===== src/rtl/sleep_pkg.sv =====
// Shared encodings for the sleep/wake arbiter: FSM states, neurotransmitter
// field indices and stimulus bit positions.
package sleep_pkg;

   localparam logic [1:0] ST_AWAKE  = 2'd0;
   localparam logic [1:0] ST_DROWSY = 2'd1;
   localparam logic [1:0] ST_ASLEEP = 2'd2;
   localparam logic [1:0] ST_WAKING = 2'd3;

   // Field order in neurotransmitter_level is {SER,NE,GABA,DOP,CORT}
   localparam int unsigned NT_CORT = 0;
   localparam int unsigned NT_DOP  = 1;
   localparam int unsigned NT_GABA = 2;
   localparam int unsigned NT_NE   = 3;
   localparam int unsigned NT_SER  = 4;

   localparam int unsigned STIM_TICKLE   = 0;
   localparam int unsigned STIM_PLAY     = 1;
   localparam int unsigned STIM_TALK     = 2;
   localparam int unsigned STIM_HOT      = 6;
   localparam int unsigned STIM_LOUD     = 8;
   localparam int unsigned STIM_BRIGHT   = 10;
   localparam int unsigned STIM_STARVING = 12;

   localparam logic [15:0] DISTURB_MASK_DEFAULT =
      (16'd1 << STIM_TICKLE) | (16'd1 << STIM_PLAY)   | (16'd1 << STIM_TALK) |
      (16'd1 << STIM_HOT)    | (16'd1 << STIM_LOUD)   | (16'd1 << STIM_BRIGHT) |
      (16'd1 << STIM_STARVING);

   // ASLEEP and WAKING both count as the sleep class
   function automatic logic in_sleep_class(input logic [1:0] st);
      return st[1];
   endfunction

endpackage


===== src/rtl/sleep_sat_counter.sv =====
// Saturating up-counter with synchronous clear; clear has priority over enable.
module sleep_sat_counter #(
   parameter int unsigned CNT_W = 8
) (
   input  logic             clk,
   input  logic             rst,
   input  logic             clear,
   input  logic             enable,
   output logic [CNT_W-1:0] count,
   output logic             at_max
);

   assign at_max = &count;

   always_ff @(posedge clk) begin
      if (rst || clear) begin
         count <= '0;
      end else if (enable && !at_max) begin
         count <= count + CNT_W'(1);
      end
   end

endmodule


===== src/rtl/sleep_controller.sv =====
// Sleep/wake arbiter FSM with drowsy entry, minimum sleep and wake debounce.
// Optional forced wake after a maximum sleep time: SLEEP_MAX_DURATION_EN.
module sleep_controller
   import sleep_pkg::*;
#(
   parameter int unsigned NT_W             = 2,
   parameter int unsigned ENERGY_W         = 2,
   parameter int unsigned CNT_W            = 8,
   parameter int unsigned DROWSY_CYCLES    = 8,
   parameter int unsigned MIN_SLEEP_CYCLES = 16,
   parameter int unsigned WAKE_DEBOUNCE    = 4,
   parameter logic [15:0] DISTURB_MASK     = DISTURB_MASK_DEFAULT,
   parameter int unsigned MAX_SLEEP_CYCLES = 200
) (
   input  logic                clk,
   input  logic                rst,
   input  logic [5*NT_W-1:0]   neurotransmitter_level,
   input  logic [15:0]         stimuli,
   input  logic [ENERGY_W-1:0] vital_energy_level,
   input  logic                vital_energy_zero,
   output logic                sleep_in_signal,
   output logic                wake_up_signal,
   output logic                is_asleep,
   output logic [1:0]          sleep_state
);

   logic [1:0]      state, state_nxt;
   logic [NT_W-1:0] f_ser, f_ne, f_gaba, f_dop, f_cort;
   logic            disturb, calm, low, full, aroused;
   logic [CNT_W-1:0] drowsy_cnt, sleep_cnt, deb_cnt;
   logic            drowsy_done, slept_min, deb_done, force_wake;
   logic            unused_nt;
   logic [2:0]      unused_at_max;

   assign f_ser  = neurotransmitter_level[NT_SER*NT_W  +: NT_W];
   assign f_ne   = neurotransmitter_level[NT_NE*NT_W   +: NT_W];
   assign f_gaba = neurotransmitter_level[NT_GABA*NT_W +: NT_W];
   assign f_dop  = neurotransmitter_level[NT_DOP*NT_W  +: NT_W];
   assign f_cort = neurotransmitter_level[NT_CORT*NT_W +: NT_W];
   assign unused_nt = ^{f_ser, f_gaba, f_dop, f_ne, f_cort};

   assign disturb = |(stimuli & DISTURB_MASK);
   assign calm    = !f_ne[NT_W-1] && !f_cort[NT_W-1] && !disturb;
   assign low     = (vital_energy_level == '0);
   assign full    = &vital_energy_level;
   assign aroused = !low && (f_ne[NT_W-1] || f_cort[NT_W-1] || disturb);

   assign drowsy_done = (drowsy_cnt == CNT_W'(DROWSY_CYCLES - 1));
   assign slept_min   = (sleep_cnt >= CNT_W'(MIN_SLEEP_CYCLES));
   assign deb_done    = (deb_cnt == CNT_W'(WAKE_DEBOUNCE - 1));

`ifdef SLEEP_MAX_DURATION_EN
   assign force_wake = (sleep_cnt == CNT_W'(MAX_SLEEP_CYCLES));
`else
   logic unused_max;
   assign unused_max = (sleep_cnt == CNT_W'(MAX_SLEEP_CYCLES));
   assign force_wake = 1'b0;
`endif

   // Each counter is held clear outside its own state, so it reads 0 on entry
   sleep_sat_counter #(.CNT_W(CNT_W)) u_drowsy_cnt (
      .clk(clk), .rst(rst),
      .clear(state != ST_DROWSY), .enable(state == ST_DROWSY),
      .count(drowsy_cnt), .at_max(unused_at_max[0])
   );

   sleep_sat_counter #(.CNT_W(CNT_W)) u_sleep_cnt (
      .clk(clk), .rst(rst),
      .clear(!in_sleep_class(state)), .enable(in_sleep_class(state)),
      .count(sleep_cnt), .at_max(unused_at_max[1])
   );

   sleep_sat_counter #(.CNT_W(CNT_W)) u_deb_cnt (
      .clk(clk), .rst(rst),
      .clear(state != ST_WAKING), .enable(state == ST_WAKING),
      .count(deb_cnt), .at_max(unused_at_max[2])
   );

   always_comb begin
      state_nxt = state;
      case (state)
         ST_AWAKE: begin
            if (vital_energy_zero)  state_nxt = ST_ASLEEP;
            else if (low && calm)   state_nxt = ST_DROWSY;
         end
         ST_DROWSY: begin
            if (vital_energy_zero)     state_nxt = ST_ASLEEP;
            else if (!(low && calm))   state_nxt = ST_AWAKE;
            else if (drowsy_done)      state_nxt = ST_ASLEEP;
         end
         ST_ASLEEP: begin
            if (vital_energy_zero)            state_nxt = ST_ASLEEP;
            else if (force_wake)              state_nxt = ST_AWAKE;
            else if (full)                    state_nxt = ST_AWAKE;
            else if (aroused && slept_min)    state_nxt = ST_WAKING;
         end
         ST_WAKING: begin
            if (vital_energy_zero)  state_nxt = ST_ASLEEP;
            else if (force_wake)    state_nxt = ST_AWAKE;
            else if (!aroused)      state_nxt = ST_ASLEEP;
            else if (full)          state_nxt = ST_AWAKE;
            else if (deb_done)      state_nxt = ST_AWAKE;
         end
         default: state_nxt = ST_AWAKE;
      endcase
   end

   always_ff @(posedge clk) begin
      if (rst) begin
         state           <= ST_AWAKE;
         sleep_in_signal <= 1'b0;
         wake_up_signal  <= 1'b0;
      end else begin
         state           <= state_nxt;
         sleep_in_signal <= !in_sleep_class(state) && in_sleep_class(state_nxt);
         wake_up_signal  <= in_sleep_class(state) && (state_nxt == ST_AWAKE);
      end
   end

   assign is_asleep   = in_sleep_class(state);
   assign sleep_state = state;

endmodule


===== config.mk =====
export PLATFORM = ihp-sg13g2
export DESIGN_NAME = sleep_controller
export DESIGN_NICKNAME = d
export VERILOG_FILES = /design/src/rtl/sleep_pkg.sv /design/src/rtl/sleep_sat_counter.sv /design/src/rtl/sleep_controller.sv
export SDC_FILE = /design/constraint.sdc
export NUM_CORES = 1
export LEC_CHECK = 0
export ABC_AREA = 1
export BUFFER_PORTS_ARGS = -buffer_cell sg13g2_buf_2
export CAP_MARGIN = 25
export CORE_MARGIN = 22
export CORE_UTILIZATION = 30
export CTS_CLUSTER_DIAMETER = 150
export DETAILED_ROUTE_END_ITERATION = 7
export PLACE_DENSITY = 0.55
export SLEW_MARGIN = 5
export SYNTH_ARGS = -nofsm -noshare
export SYNTH_HDL_FRONTEND = slang
export SYNTH_SLANG_ARGS = --single-unit

===== constraint.sdc =====
create_clock -name clk -period 2.39 [get_ports clk]
set_clock_uncertainty 0.05 [all_clocks]
set_input_delay 0.5975 -clock clk [delete_from_list [all_inputs] [get_ports clk]]
set_output_delay 0.5975 -clock clk [all_outputs]
set_load 0.01 [all_outputs]

==> impl_summary.md, run 1 <==
Place
Input and output buffers added on the ports amount to 18. At the end of routability-driven placement, the weighted congestion stood at 0.507. The placed wire-length estimate is 3270 microns.

STA
The tightest slew margin relative to the limit is 85.8%. The max-fanout violation count was 0. The transition time at the pin with the least slew margin is 0.355 ns. The total negative slack is 0 ns. The final setup violation count is 0. After layout, the worst path uses 54.3% of the clock period. The achievable clock frequency is 0.771 GHz.

The number of pins exceeding their max-slew limit in the final report is 0. The final hold violation count was 0. Setup repair after global routing left no endpoint under its margin.

The smallest clock period supported by the final layout is computed as 1.30 ns.

Yosys
The portion of netlist area occupied by mux cells is 0%. The share of the yosys chip area belonging to registers is 49.9%. After Yosys synthesis, XOR and XNOR cells account for 6.34% of the synthesized area. The synthesis warning total is 1. The post-synthesis instance area is 2750 sq um.

The average size of a mapped cell is 14.5 sq um. The largest family of logic cells by synthesized area is simple AND/OR/NAND/NOR gates. Counting flops and latches in the post-synthesis netlist gives 28.

The unique cell type count in the Yosys netlist is 22. The simple logic cell fraction of the synthesized area is 28.8%. The gate count of the mapped netlist is 189. The share of the synthesized area in compound gates (AO/OA/AOI/OAI) is 9.31%.

Power and ir drop
The power after layout is 847 uW. The worst supply voltage drop on vdd is 2.13 mV. The static power due to leakage is 368 nW. The power density normalized to cell area is 267 nW/um^2.

Routing
The number of vias per cell is 5.13. Before antenna repair, the detailed router went through 4 iterations. The final routed wire length divided by cell count is 17.4 microns. The number of design rule violations left after detail routing is 0. For this block, wires on Metal2 add up to 2230 microns.

The length of routed Metal4 wiring is 74 microns. The routed layout has 1,220 vias. The length of routed Metal3 wiring is 1840 microns. Summed over all layers, the routed wires come to 4150 microns. The detail route stage leaves a number of antenna-violating nets equal to 0. In this run, the number of DRC markers left after iteration 0 of detailed routing was 77.

Clock network
The buffer count from post-CTS setup fixing is 0. After clock tree synthesis, the clock-pin slew on the worst setup and hold paths is 0.05 ns. The worst-case clock buffer depth is 2. The later-pin clock latency in the skew report is 0.19 ns.

The clock tree root driver cell is buf_4. The total CTS buffers is 5. The H-tree was split into 2 levels. The number of gates resized after CTS was 0.

TritonCTS built the clock tree. Counting every sink on the clock net gives 28. The hold buffer count at cts is 0.

Die
The initial utilization of the core area, before any placement, comes to 30.5%. The top-level I/O count is 36. The placeable core region is 9030 sq um. The die is 140 microns wide. The floorplan step set the die height to 140 microns. The area of the die is 19,500 sq um.

The standard-cell row count is 25. The count of inserted tapcells is 0.

Global route
The final global-route overflow total is 0. The wire length of the first global-routing pass is 6630 microns. The initial antenna violation count is 0. Entering global routing, the biggest net connects 9 pins.

Global routing used 3.08% of the available tracks across all layers. The via count of the first global-routing pass is 1,195.

Finish
In the final layout, the share of cells above drive strength 1 is 11.8%. At the end of the flow, the number of nets in the layout was 271. The number of diodes is 0. The count of fill cells added during filler insertion is 617. The library cells used most frequently in the layout, excluding fill and tap cells, are dfrbpq_1, tiehi, nand2_1. The layout-stage area growth over the synthesis result is 15.4%.

Critical path
The nature of the critical path endpoint is a flop. For the worst setup path, the data arrival time is 1.31 ns. The worst setup path is of the reg -> reg kind. STA classifies the critical path startpoint as a flop.

Of all nets on the critical path, the largest fanout is 7. STA puts the critical path data required time at 2.41 ns.

Status
The flow ran to the end, and the final reports show no timing, DRC or antenna violations.

Run
The number of maximum-capacitance violations is 0.

Worst hold path
In this run the worst hold path is classified as reg -> reg.
[critical path, stage by stage, from the launching register on]
cell,delay (ns)
dfrbpq_1,0.22
nand3_1,0.17
nor3_2,0.13
nand4_1,0.34
nand2_2,0.12
nand2_1,0.07
a21oi_1,0.07
[synth_stat cells, drive strengths merged]
cell | n | area share (%)
nor2 | 25 | 6.6
nand4 | 4 | 1.6
tiehi | 1 | 0.26
nand2b | 2 | 0.66
a21oi | 23 | 7.6
and2 | 2 | 0.66
nand3 | 18 | 5.9
inv | 24 | 4.8
dfrbpq | 28 | 50
a22oi | 1 | 0.39
or2 | 1 | 0.33
xor2 | 2 | 1.1
xnor2 | 10 | 5.3
nor4 | 1 | 0.40
nor3 | 10 | 4.1
nand2 | 29 | 7.9
nor2b | 2 | 0.66
buf | 2 | 0.59
o21ai | 4 | 1.3
[final timing paths]
| kind | start | end | slack, ns | depth (start not counted) |
|---|---|---|---|---|
| worst max register to register | u_sleep_cnt.count[0]$_SDFFE_PP0P_ | u_sleep_cnt.count[4]$_SDFFE_PP0P_ | 1.09 | 6 |
| worst min-delay path | u_drowsy_cnt.count[2]$_SDFFE_PP0P_ | u_drowsy_cnt.count[2]$_SDFFE_PP0P_ | 0.25 | 2 |
| worst max-delay path | u_sleep_cnt.count[0]$_SDFFE_PP0P_ | u_sleep_cnt.count[4]$_SDFFE_PP0P_ | 1.09 | 6 |
| worst min register to register | u_drowsy_cnt.count[2]$_SDFFE_PP0P_ | u_drowsy_cnt.count[2]$_SDFFE_PP0P_ | 0.25 | 2 |
[where the power goes]
group	internal [mW]	switching (mW)
Sequential	0.638	0.00303
Clock	0.0774	0.0940
Combinational	0.0138	0.0208
[flip-flops by register name (all words and copies together), names as in the netlist]
register,flops
wake_up_signal,1
u_deb_cnt.count,8
sleep_state,2
u_sleep_cnt.count,8
sleep_in_signal,1
u_drowsy_cnt.count,8
[area by class of cell]
cell class | instances | area [sq um] | area share [%]
inverter | 24 | 131 | 4.12
tie | 28 | 203 | 6.41
timing repair buffer | 19 | 171 | 5.38
clock buffer | 5 | 72.6 | 2.29
sequential | 28 | 1370 | 43.2
multi-input combinational | 134 | 1220 | 38.6
[kinds of logic after synthesis]
logic type | Yosys count
and+or+nand+nor | 94
AOI/OAI and AO/OA | 28
DFF | 28
buffers and inverters | 26
xor gates and xnor gates | 12
other | 1
[per-stage QoR]
| stage | utilization (%) | setup WS [ns] | cells | instance area [sq um] | hold WS (ns) |
|---|---|---|---|---|---|
| after floorplan | - | 1.12 | 216 | 2940 | 0.220 |
| after global placement | 34.3 | 0.933 | 233 | 3100 | 0.238 |
| after detailed placement | 34.3 | 0.936 | 233 | 3100 | 0.240 |
| after CTS | 35.1 | 1.07 | 238 | 3170 | 0.256 |
| after global routing | 35.1 | 0.932 | 238 | 3170 | 0.278 |
| final | 35.1 | 1.09 | 238 | 3170 | 0.250 |
[routing by layer]
layer | share of wire, % | global-route usage (%)
Metal4 | 1.8 | 0
Metal3 | 44 | 4.72
Metal5 | 0 | 0
Metal2 | 54 | 7.99
(Power assumes the default switching activity.)
==> run 2: changes to the inputs <==
--- a/config.mk
+++ b/config.mk
@@ -5,7 +5,7 @@
 export SDC_FILE = /design/constraint.sdc
 export NUM_CORES = 1
 export LEC_CHECK = 0
-export ABC_AREA = 1
+export ABC_AREA = 0
 export BUFFER_PORTS_ARGS = -buffer_cell sg13g2_buf_2
 export CAP_MARGIN = 25
 export CORE_MARGIN = 22
==> constraint.sdc (replaced) <==
create_clock -name clk -period 1.3 [get_ports clk]
set_clock_uncertainty 0.05 [all_clocks]
set_input_delay 0.325 -clock clk [delete_from_list [all_inputs] [get_ports clk]]
set_output_delay 0.325 -clock clk [all_outputs]
set_load 0.01 [all_outputs]
==> impl_summary.md, run 2 <==
Power and ir drop
The static power due to leakage is 344 nW. The share of total power in sequential cells is 75.9%. The share of total power consumed by net switching is 13.7%.

The clock network is responsible for 20.7% of the overall power. Combinational logic burns 3.5% of the power. The analysis attributes to net switching a power of 211 uW. The design internal power is 1.33 mW. The worst supply voltage drop on vdd is 3.15 mV. For this design the ratio of total power to cell area is 503 nW/um^2.

Critical path
Along the worst path, the maximum fanout reaches 7. The worst setup path is of the reg -> reg kind. The required time at the worst-slack endpoint is 1.32 ns. On the critical path the largest part of the delay comes from simple AND/OR/NAND/NOR gates. At the worst endpoint, the arrival time is 1.11 ns. Traced cell by cell, the critical path runs through nor3_1, nand4_1, a22oi_1, and3_1. On the critical path, the stage with the largest delay is an instance of dfrbpq_1.

The type of origin of the critical path is a flop. Together, buffers and inverters on the worst path number 0. The nature of the critical path endpoint is a flop. On the worst path, the slowest cell contributes a delay of 0.23 ns.

Across all register-to-register paths, the minimum setup slack is 0.21 ns.

Die
From left edge to right edge, the die measures 138 microns. The top-level I/O count is 36. The floorplan step defined a die boundary enclosing 19,000 sq um.

After floorplanning, the core was sized to cover 8490 sq um. From bottom edge to top edge, the die measures 138 microns. Row generation in the floorplan step produced 24 rows.

The effective utilization at floorplan is 31.1%. Across the placement rows, the number of tap cells is 0.

Finish
Compared with the post-synthesis result, the final layout area differs by 16.4%. The net count of the finished layout is 243. The top cell types in the final layout, fill and taps aside, are dfrbpq_1, tiehi, nor2_1. The count of fill cells added during filler insertion is 562. In the final layout, the registers with the most flip-flops are u_deb_cnt.count x8, u_drowsy_cnt.count x8, u_sleep_cnt.count x8.

The number of diodes is 0. Of the cells placed in the final design, the portion with a size suffix greater than 1 is 14.3%.

Clock network
The hold buffer count at cts is 0. For the worst-skew pair, the clock arrives at the later sink with an insertion delay of 0.20 ns. TritonCTS built the clock tree. The clock sink count is 28. The clock tree root driver cell is buf_4. The count of H-tree levels built during CTS is 2.

Counting along the longest clock path gives a buffer depth of 2. Clock-pin slew was measured on the worst setup and hold paths at 0.05 ns. The buffer count from post-CTS setup fixing is 0.

The total CTS buffers is 5. After clock tree synthesis, the repair step resized 0 gates.

Yosys
The cell area that synthesis handed to floorplanning was 2640 sq um. The commonest cells after synthesis are dfrbpq_1, nor2_1, a21oi_1, inv_1, nor3_1. Among all cell types in the netlist, the one instantiated most often is dfrbpq_1. For this run, the leading register cell type out of synthesis is dfrbpq_1. For this run, the number of Yosys warnings is 1.

Sequential elements use 52.0% of the synthesized area. Summed over all instances, the cell type with the most area after synthesis is dfrbpq_1. The average size of a mapped cell is 16.5 sq um. After synthesis, the largest area contributor takes up 52.0% of total cell area. Sorting the synthesized cells by area gives the leading types as dfrbpq_1, a21oi_1, nor2_1, nor3_1, nand4_1. The synthesized flop and latch total is 28. The synthesized netlist contains 29 unique library cells.

The gate count of the mapped netlist is 160.

Place
The number of I/O port buffers is 18. The placed wire-length estimate is 3180 microns. Routability-driven placement finished with a final weighted congestion of 0.526.

Routing
The first-pass detailed-route iteration total is 4. After detailed routing, the total wire length is 4060 microns. After detailed routing, the number of remaining DRC violations is 0.

The iteration-0 DRC count of the detailed router is 50. In the routed layout, each cell is associated on average with a via count of 5.64. The final routed wire length divided by cell count is 19.3 microns. The antenna violation net count after detailed routing is 0. The via count is 1,185.

STA
The worst path uses 83.6% of the clock period. The transition time at the pin with the least slew margin is 0.266 ns. The achievable clock frequency is 0.920 GHz. Setup violations remaining at the end of the flow were counted as 0. The number of pins exceeding their max-slew limit in the final report is 0. The final-layout worst hold slack is 0.232 ns. The routed design could run at a clock period as short as 1.09 ns. The max-fanout violation count is 0. In the final timing run, aggregate negative setup slack is 0 ns. The final hold violation count came to 0. The tightest slew margin relative to the limit is 89.4%. Setup repair after global routing left no endpoint under its margin.

Global route
The largest net degree at the start of global routing is 9. The wire length of the first global-routing pass is 6530 microns. After global routing the overflow that remains totals 0. The via count of the first global-routing pass was 1,212. Global routing consumed, over all layers together, 3.12% of the routing resources.

The initial antenna violation count is 0.

Run
Across the run, the number of max-cap violations was 0.

Worst hold path
The path class of the tightest hold or removal check is in -> reg.

Status
The flow ran to the end, and the final reports show no timing, DRC or antenna violations.
-- run 2: cell types whose count changed in the layout (fill, tap and decap cells not counted), moves of 3 or more --
cell     previous run  this run
nand2_1            27         7
nand3_1            18         5
or2_1               1         8
a21oi_1            23        19
nor2_1             25        20
and4_1              0         5
inv_1              24        11
nand4_1             4         7
xnor2_1            10         3
nor3_1              7        11
-- run 2: worst paths after layout --
check,endpoint,cells after the start,from
worst max register to register,wake_up_signal$_SDFF_PP0_,4,u_deb_cnt.count[2]$_SDFFE_PP0P_
worst max-delay path,wake_up_signal$_SDFF_PP0_,4,u_deb_cnt.count[2]$_SDFFE_PP0P_
worst min-delay path,sleep_state[1]$_SDFF_PP0_,2,rst
worst min register to register,u_drowsy_cnt.count[2]$_SDFFE_PP0P_,2,u_drowsy_cnt.count[2]$_SDFFE_PP0P_
-- run 2: metrics by stage --
| stage | power (mW) | util [%] | setup slack [ns] | area [sq um] | cells |
|---|---|---|---|---|---|
| after floorplan | 1.21 | - | 0.216 | 2830 | 187 |
| after global placement | 1.24 | 35.3 | 0.0408 | 3000 | 205 |
| after detailed placement | 1.24 | 35.3 | 0.0377 | 3000 | 205 |
| after CTS | 1.56 | 36.2 | 0.214 | 3070 | 210 |
| after global routing | 1.59 | 36.2 | 0.142 | 3070 | 210 |
| final | 1.54 | 36.2 | 0.213 | 3070 | 210 |
-- run 2: kinds of logic (layout without fill, tap and decap cells) --
family / after synthesis / after routing / synth area share, %
XOR/XNOR: 5 / 5 / 2.75
multiplexers: 1 / 1 / 0.688
AND/OR/NAND/NOR: 83 / 83 / 30.7
AO/OA/AOI/OAI: 28 / 28 / 10.5
other: 1 / 28 / 0.275
flip-flops: 28 / 28 / 52.0
buffers and inverters: 14 / 37 / 3.09
-- run 2: per-layer routing --
metal | track usage [%] | vias up | wire [microns]
Metal5 | 0 | - | 0
Metal4 | 0 | 0 | 3
Metal3 | 6.20 | 2 | 2230
Metal2 | 6.21 | 522 | 1830
Metal1 | - | 661 | -
-- run 2: cell type report --
class	instances	area, sq um	share of cell area, %
Tie cell	28	203	6.62
Timing Repair Buffer	21	185	6.03
Clock buffer	5	72.6	2.36
Sequential cell	28	1370	44.7
Multi-Input combinational cell	117	1180	38.4
Inverter	11	59.9	1.95
-- run 2: power groups by stage --
stage	sequential, mW	combinational [mW]	clock (mW)
finish	1.17	0.0534	0.319
global route	1.17	0.0604	0.365
CTS	1.17	0.0532	0.338
detailed placement	1.19	0.0530	0
global placement	1.19	0.0528	0
floorplan	1.19	0.0244	0
==> run 3: changes to the inputs <==
--- a/config.mk
+++ b/config.mk
@@ -12,7 +12,7 @@
 export CORE_UTILIZATION = 30
 export CTS_CLUSTER_DIAMETER = 150
 export DETAILED_ROUTE_END_ITERATION = 7
-export PLACE_DENSITY = 0.55
+export PLACE_DENSITY = 0.57
 export SLEW_MARGIN = 5
 export SYNTH_ARGS = -nofsm -noshare
 export SYNTH_HDL_FRONTEND = slang
==> constraint.sdc (replaced) <==
create_clock -name clk -period 0.9 [get_ports clk]
set_clock_uncertainty 0.05 [all_clocks]
set_input_delay 0.225 -clock clk [delete_from_list [all_inputs] [get_ports clk]]
set_output_delay 0.225 -clock clk [all_outputs]
set_load 0.01 [all_outputs]
==> impl_summary.md, run 3 (synthesis gave the netlist of run 2 again) <==
Status
The final reports fail on setup timing. The run finished, with violations left.

STA
The clock period minus worst slack is 0.956 ns. The transition time at the pin with the least slew margin is 0.222 ns. In the finished design, the share of the clock period the worst path needs comes to 106%.

The final hold violation count is 0. Setup repair after global routing could not meet its margin everywhere. The final setup violation count is 15. Final hold analysis gives a worst-case slack of 0.170 ns. For this run, the top clock speed supported by timing is 1.05 GHz. Setup total negative slack on the finished layout was measured at -0.374 ns.

Setup slack on the critical path of the routed design comes to -0.0560 ns. The max-fanout violation count came to 0. The number of pins exceeding their max-slew limit in the final report came to 0. Measured against its own limit, the worst slew margin works out to 91.1%.

Die
The initial utilization of the core area, before any placement, comes to 31.1%. 36 I/O pins were placed. The vertical extent of the die is 138 microns. The design received a total of 0 well taps at floorplan. The die covers 19,000 sq um.

The floorplan has 24 rows. The placeable core region is 8490 sq um. The horizontal die dimension is 138 microns.

Clock network
The clock reaches the later pin of the worst-skew pair after 0.20 ns. The worst-case clock buffer depth is 2. The number of hold buffers added after CTS was 0. TritonCTS built the clock tree. The count of H-tree levels built during CTS is 2.

Clock tree synthesis found a total of 28 sinks. The total CTS buffers is 5. The clock-pin transition on the worst setup and hold timing paths is 0.05 ns. The clock tree root driver cell is buf_4.

Place
The HPWL after detailed placement is 3790 microns. At the end of routability-driven placement, the weighted congestion stood at 0.527. During placement, the flow inserted port buffers numbering 18. Summing all placed instances gives a cell area of 3390 sq um.

Finish
The layout cell share with drive strength beyond 1 is 29.5%. With fillers left out, the area of the finished cells amounts to 3780 sq um. The largest registers in the layout are u_deb_cnt.count x8, u_drowsy_cnt.count x8, u_sleep_cnt.count x8. The utilization of the core after routing is 44.5%. The number of antenna diodes in the final layout is 0. Leaving out fill and tap cells, the most frequent cell in the layout is buf_1. After filler insertion, the fill cell instance count of the layout stands at 529. The library cells used most frequently in the layout, excluding fill and tap cells, are buf_1, tiehi, buf_2. From synthesis to final layout, the design area changed by 43.3%.

The final layout contains 305 nets.

Critical path
The endpoint identified for the worst register-to-register timing path is sleep_in_signal$_SDFF_PP0_. The start-to-end type of the worst setup path is reg -> reg. The worst register-to-register path has a setup slack of -0.06 ns. The signal on the critical path passes through or4_1, nor4_2, a22oi_1, a21oi_1. The kind of cell with the highest combined delay along the critical path is simple AND/OR/NAND/NOR gates. The required time at the worst-slack endpoint is 0.92 ns. On the critical path, the stage with the largest delay is an instance of or4_1. The critical path's largest stage delay is 0.21 ns. The arrival time reported for the critical path endpoint is 0.98 ns. STA classifies the critical path startpoint as a flop. In this run the worst path has a maximum fanout of 3.

The worst register-to-register path begins at u_drowsy_cnt.count[7]$_SDFFE_PP0P_. Together, buffers and inverters on the worst path number 0. The length in cells of the worst reg-to-reg path is 4. STA classifies the critical path endpoint as a flop.

Routing
For this block, the routed nets add up to 4990 microns of wire. The via count is 1,340. The first-pass detailed-route iteration total is 4.

The antenna violation net count after detailed routing is 0. The number of design rule violations left after detail routing is 0. After detailed routing, the number of vias per cell comes to 4.87. The final routed wire length divided by cell count is 18.1 microns. The detailed router finished its first iteration with 81 violations.

Power and ir drop
The power density normalized to cell area is 611 nW/um^2. The worst-case IR drop observed on VDD is 3.19 mV. The static power due to leakage is 308 nW.

Global route
Summed over all layers, the global routing overflow is 0. The initial antenna violation count is 0. The overall global routing resource usage is 3.65%. The via count of the first global-routing pass came to 1,373. The first global-routing pass estimated 7860 microns of wire. Entering global routing, the biggest net connects 9 pins.

Worst hold path
The worst hold path was traced through 3 stages. The worst hold path class is in -> reg. For hold timing, the worst endpoint is sleep_state[1]$_SDFF_PP0_.

The start point of the worst hold path is rst.

Run
The tool flagged a number of max-cap violations equal to 0.
## run 3: metrics by stage
step | power, mW | setup WS [ns] | cells
floorplan | 1.76 | -0.0287 | 187
global placement | 1.81 | -0.183 | 256
detailed placement | 1.81 | -0.219 | 256
CTS | 2.32 | -0.0730 | 265
global route | 2.38 | -0.132 | 275
finish | 2.31 | -0.0560 | 275
## run 3: worst reg2reg max path, stage delays in order, from the launching register on
cell and delay, ns:
dfrbpq_2 0.19, or4_1 0.21, nor4_2 0.12, a22oi_1 0.15, a21oi_1 0.10
## run 3: metal layers
metal   part of all wire [%]  wire, microns  track usage, %  vias up
Metal3                    44           2190            5.83        9
Metal4                  0.46             23               0        0
Metal1                     -              -               -      792
Metal5                     0              0               0        -
Metal2                    56           2780            9.19      539
## run 3: cell type report
class / count / area [sq um] / area share (%)
inverter: 11 / 59.9 / 1.58
multi-input combinational: 117 / 1300 / 34.5
tie: 28 / 203 / 5.37
clock buffer: 8 / 94.3 / 2.50
timing repair buffer: 83 / 724 / 19.1
sequential: 28 / 1400 / 36.9
## run 3: worst max path at each step
stage	end	cells after the start	start	slack, ns
final	sleep_in_signal$_SDFF_PP0_	4	u_drowsy_cnt.count[7]$_SDFFE_PP0P_	-0.06
after global routing	sleep_in_signal$_SDFF_PP0_	4	u_drowsy_cnt.count[7]$_SDFFE_PP0P_	-0.13
after CTS	sleep_in_signal$_SDFF_PP0_	4	u_drowsy_cnt.count[7]$_SDFFE_PP0P_	-0.07
after detailed placement	sleep_in_signal$_SDFF_PP0_	5	stimuli[10]	-0.22
after global placement	wake_up_signal$_SDFF_PP0_	5	stimuli[10]	-0.18
after floorplan	wake_up_signal$_SDFF_PP0_	4	stimuli[10]	-0.03
## run 3: timing repair
action,CTS,global route
pin swaps,14,28
setup buffers,3,11
gates cloned,0,0
setup endpoints to repair,21,30
gates resized for setup,18,27
## run 3: where the power goes
part	internal, mW	switching [mW]
clock network	0.243	0.272
registers	1.69	0.00339
logic	0.0480	0.0533
total	1.98	0.329
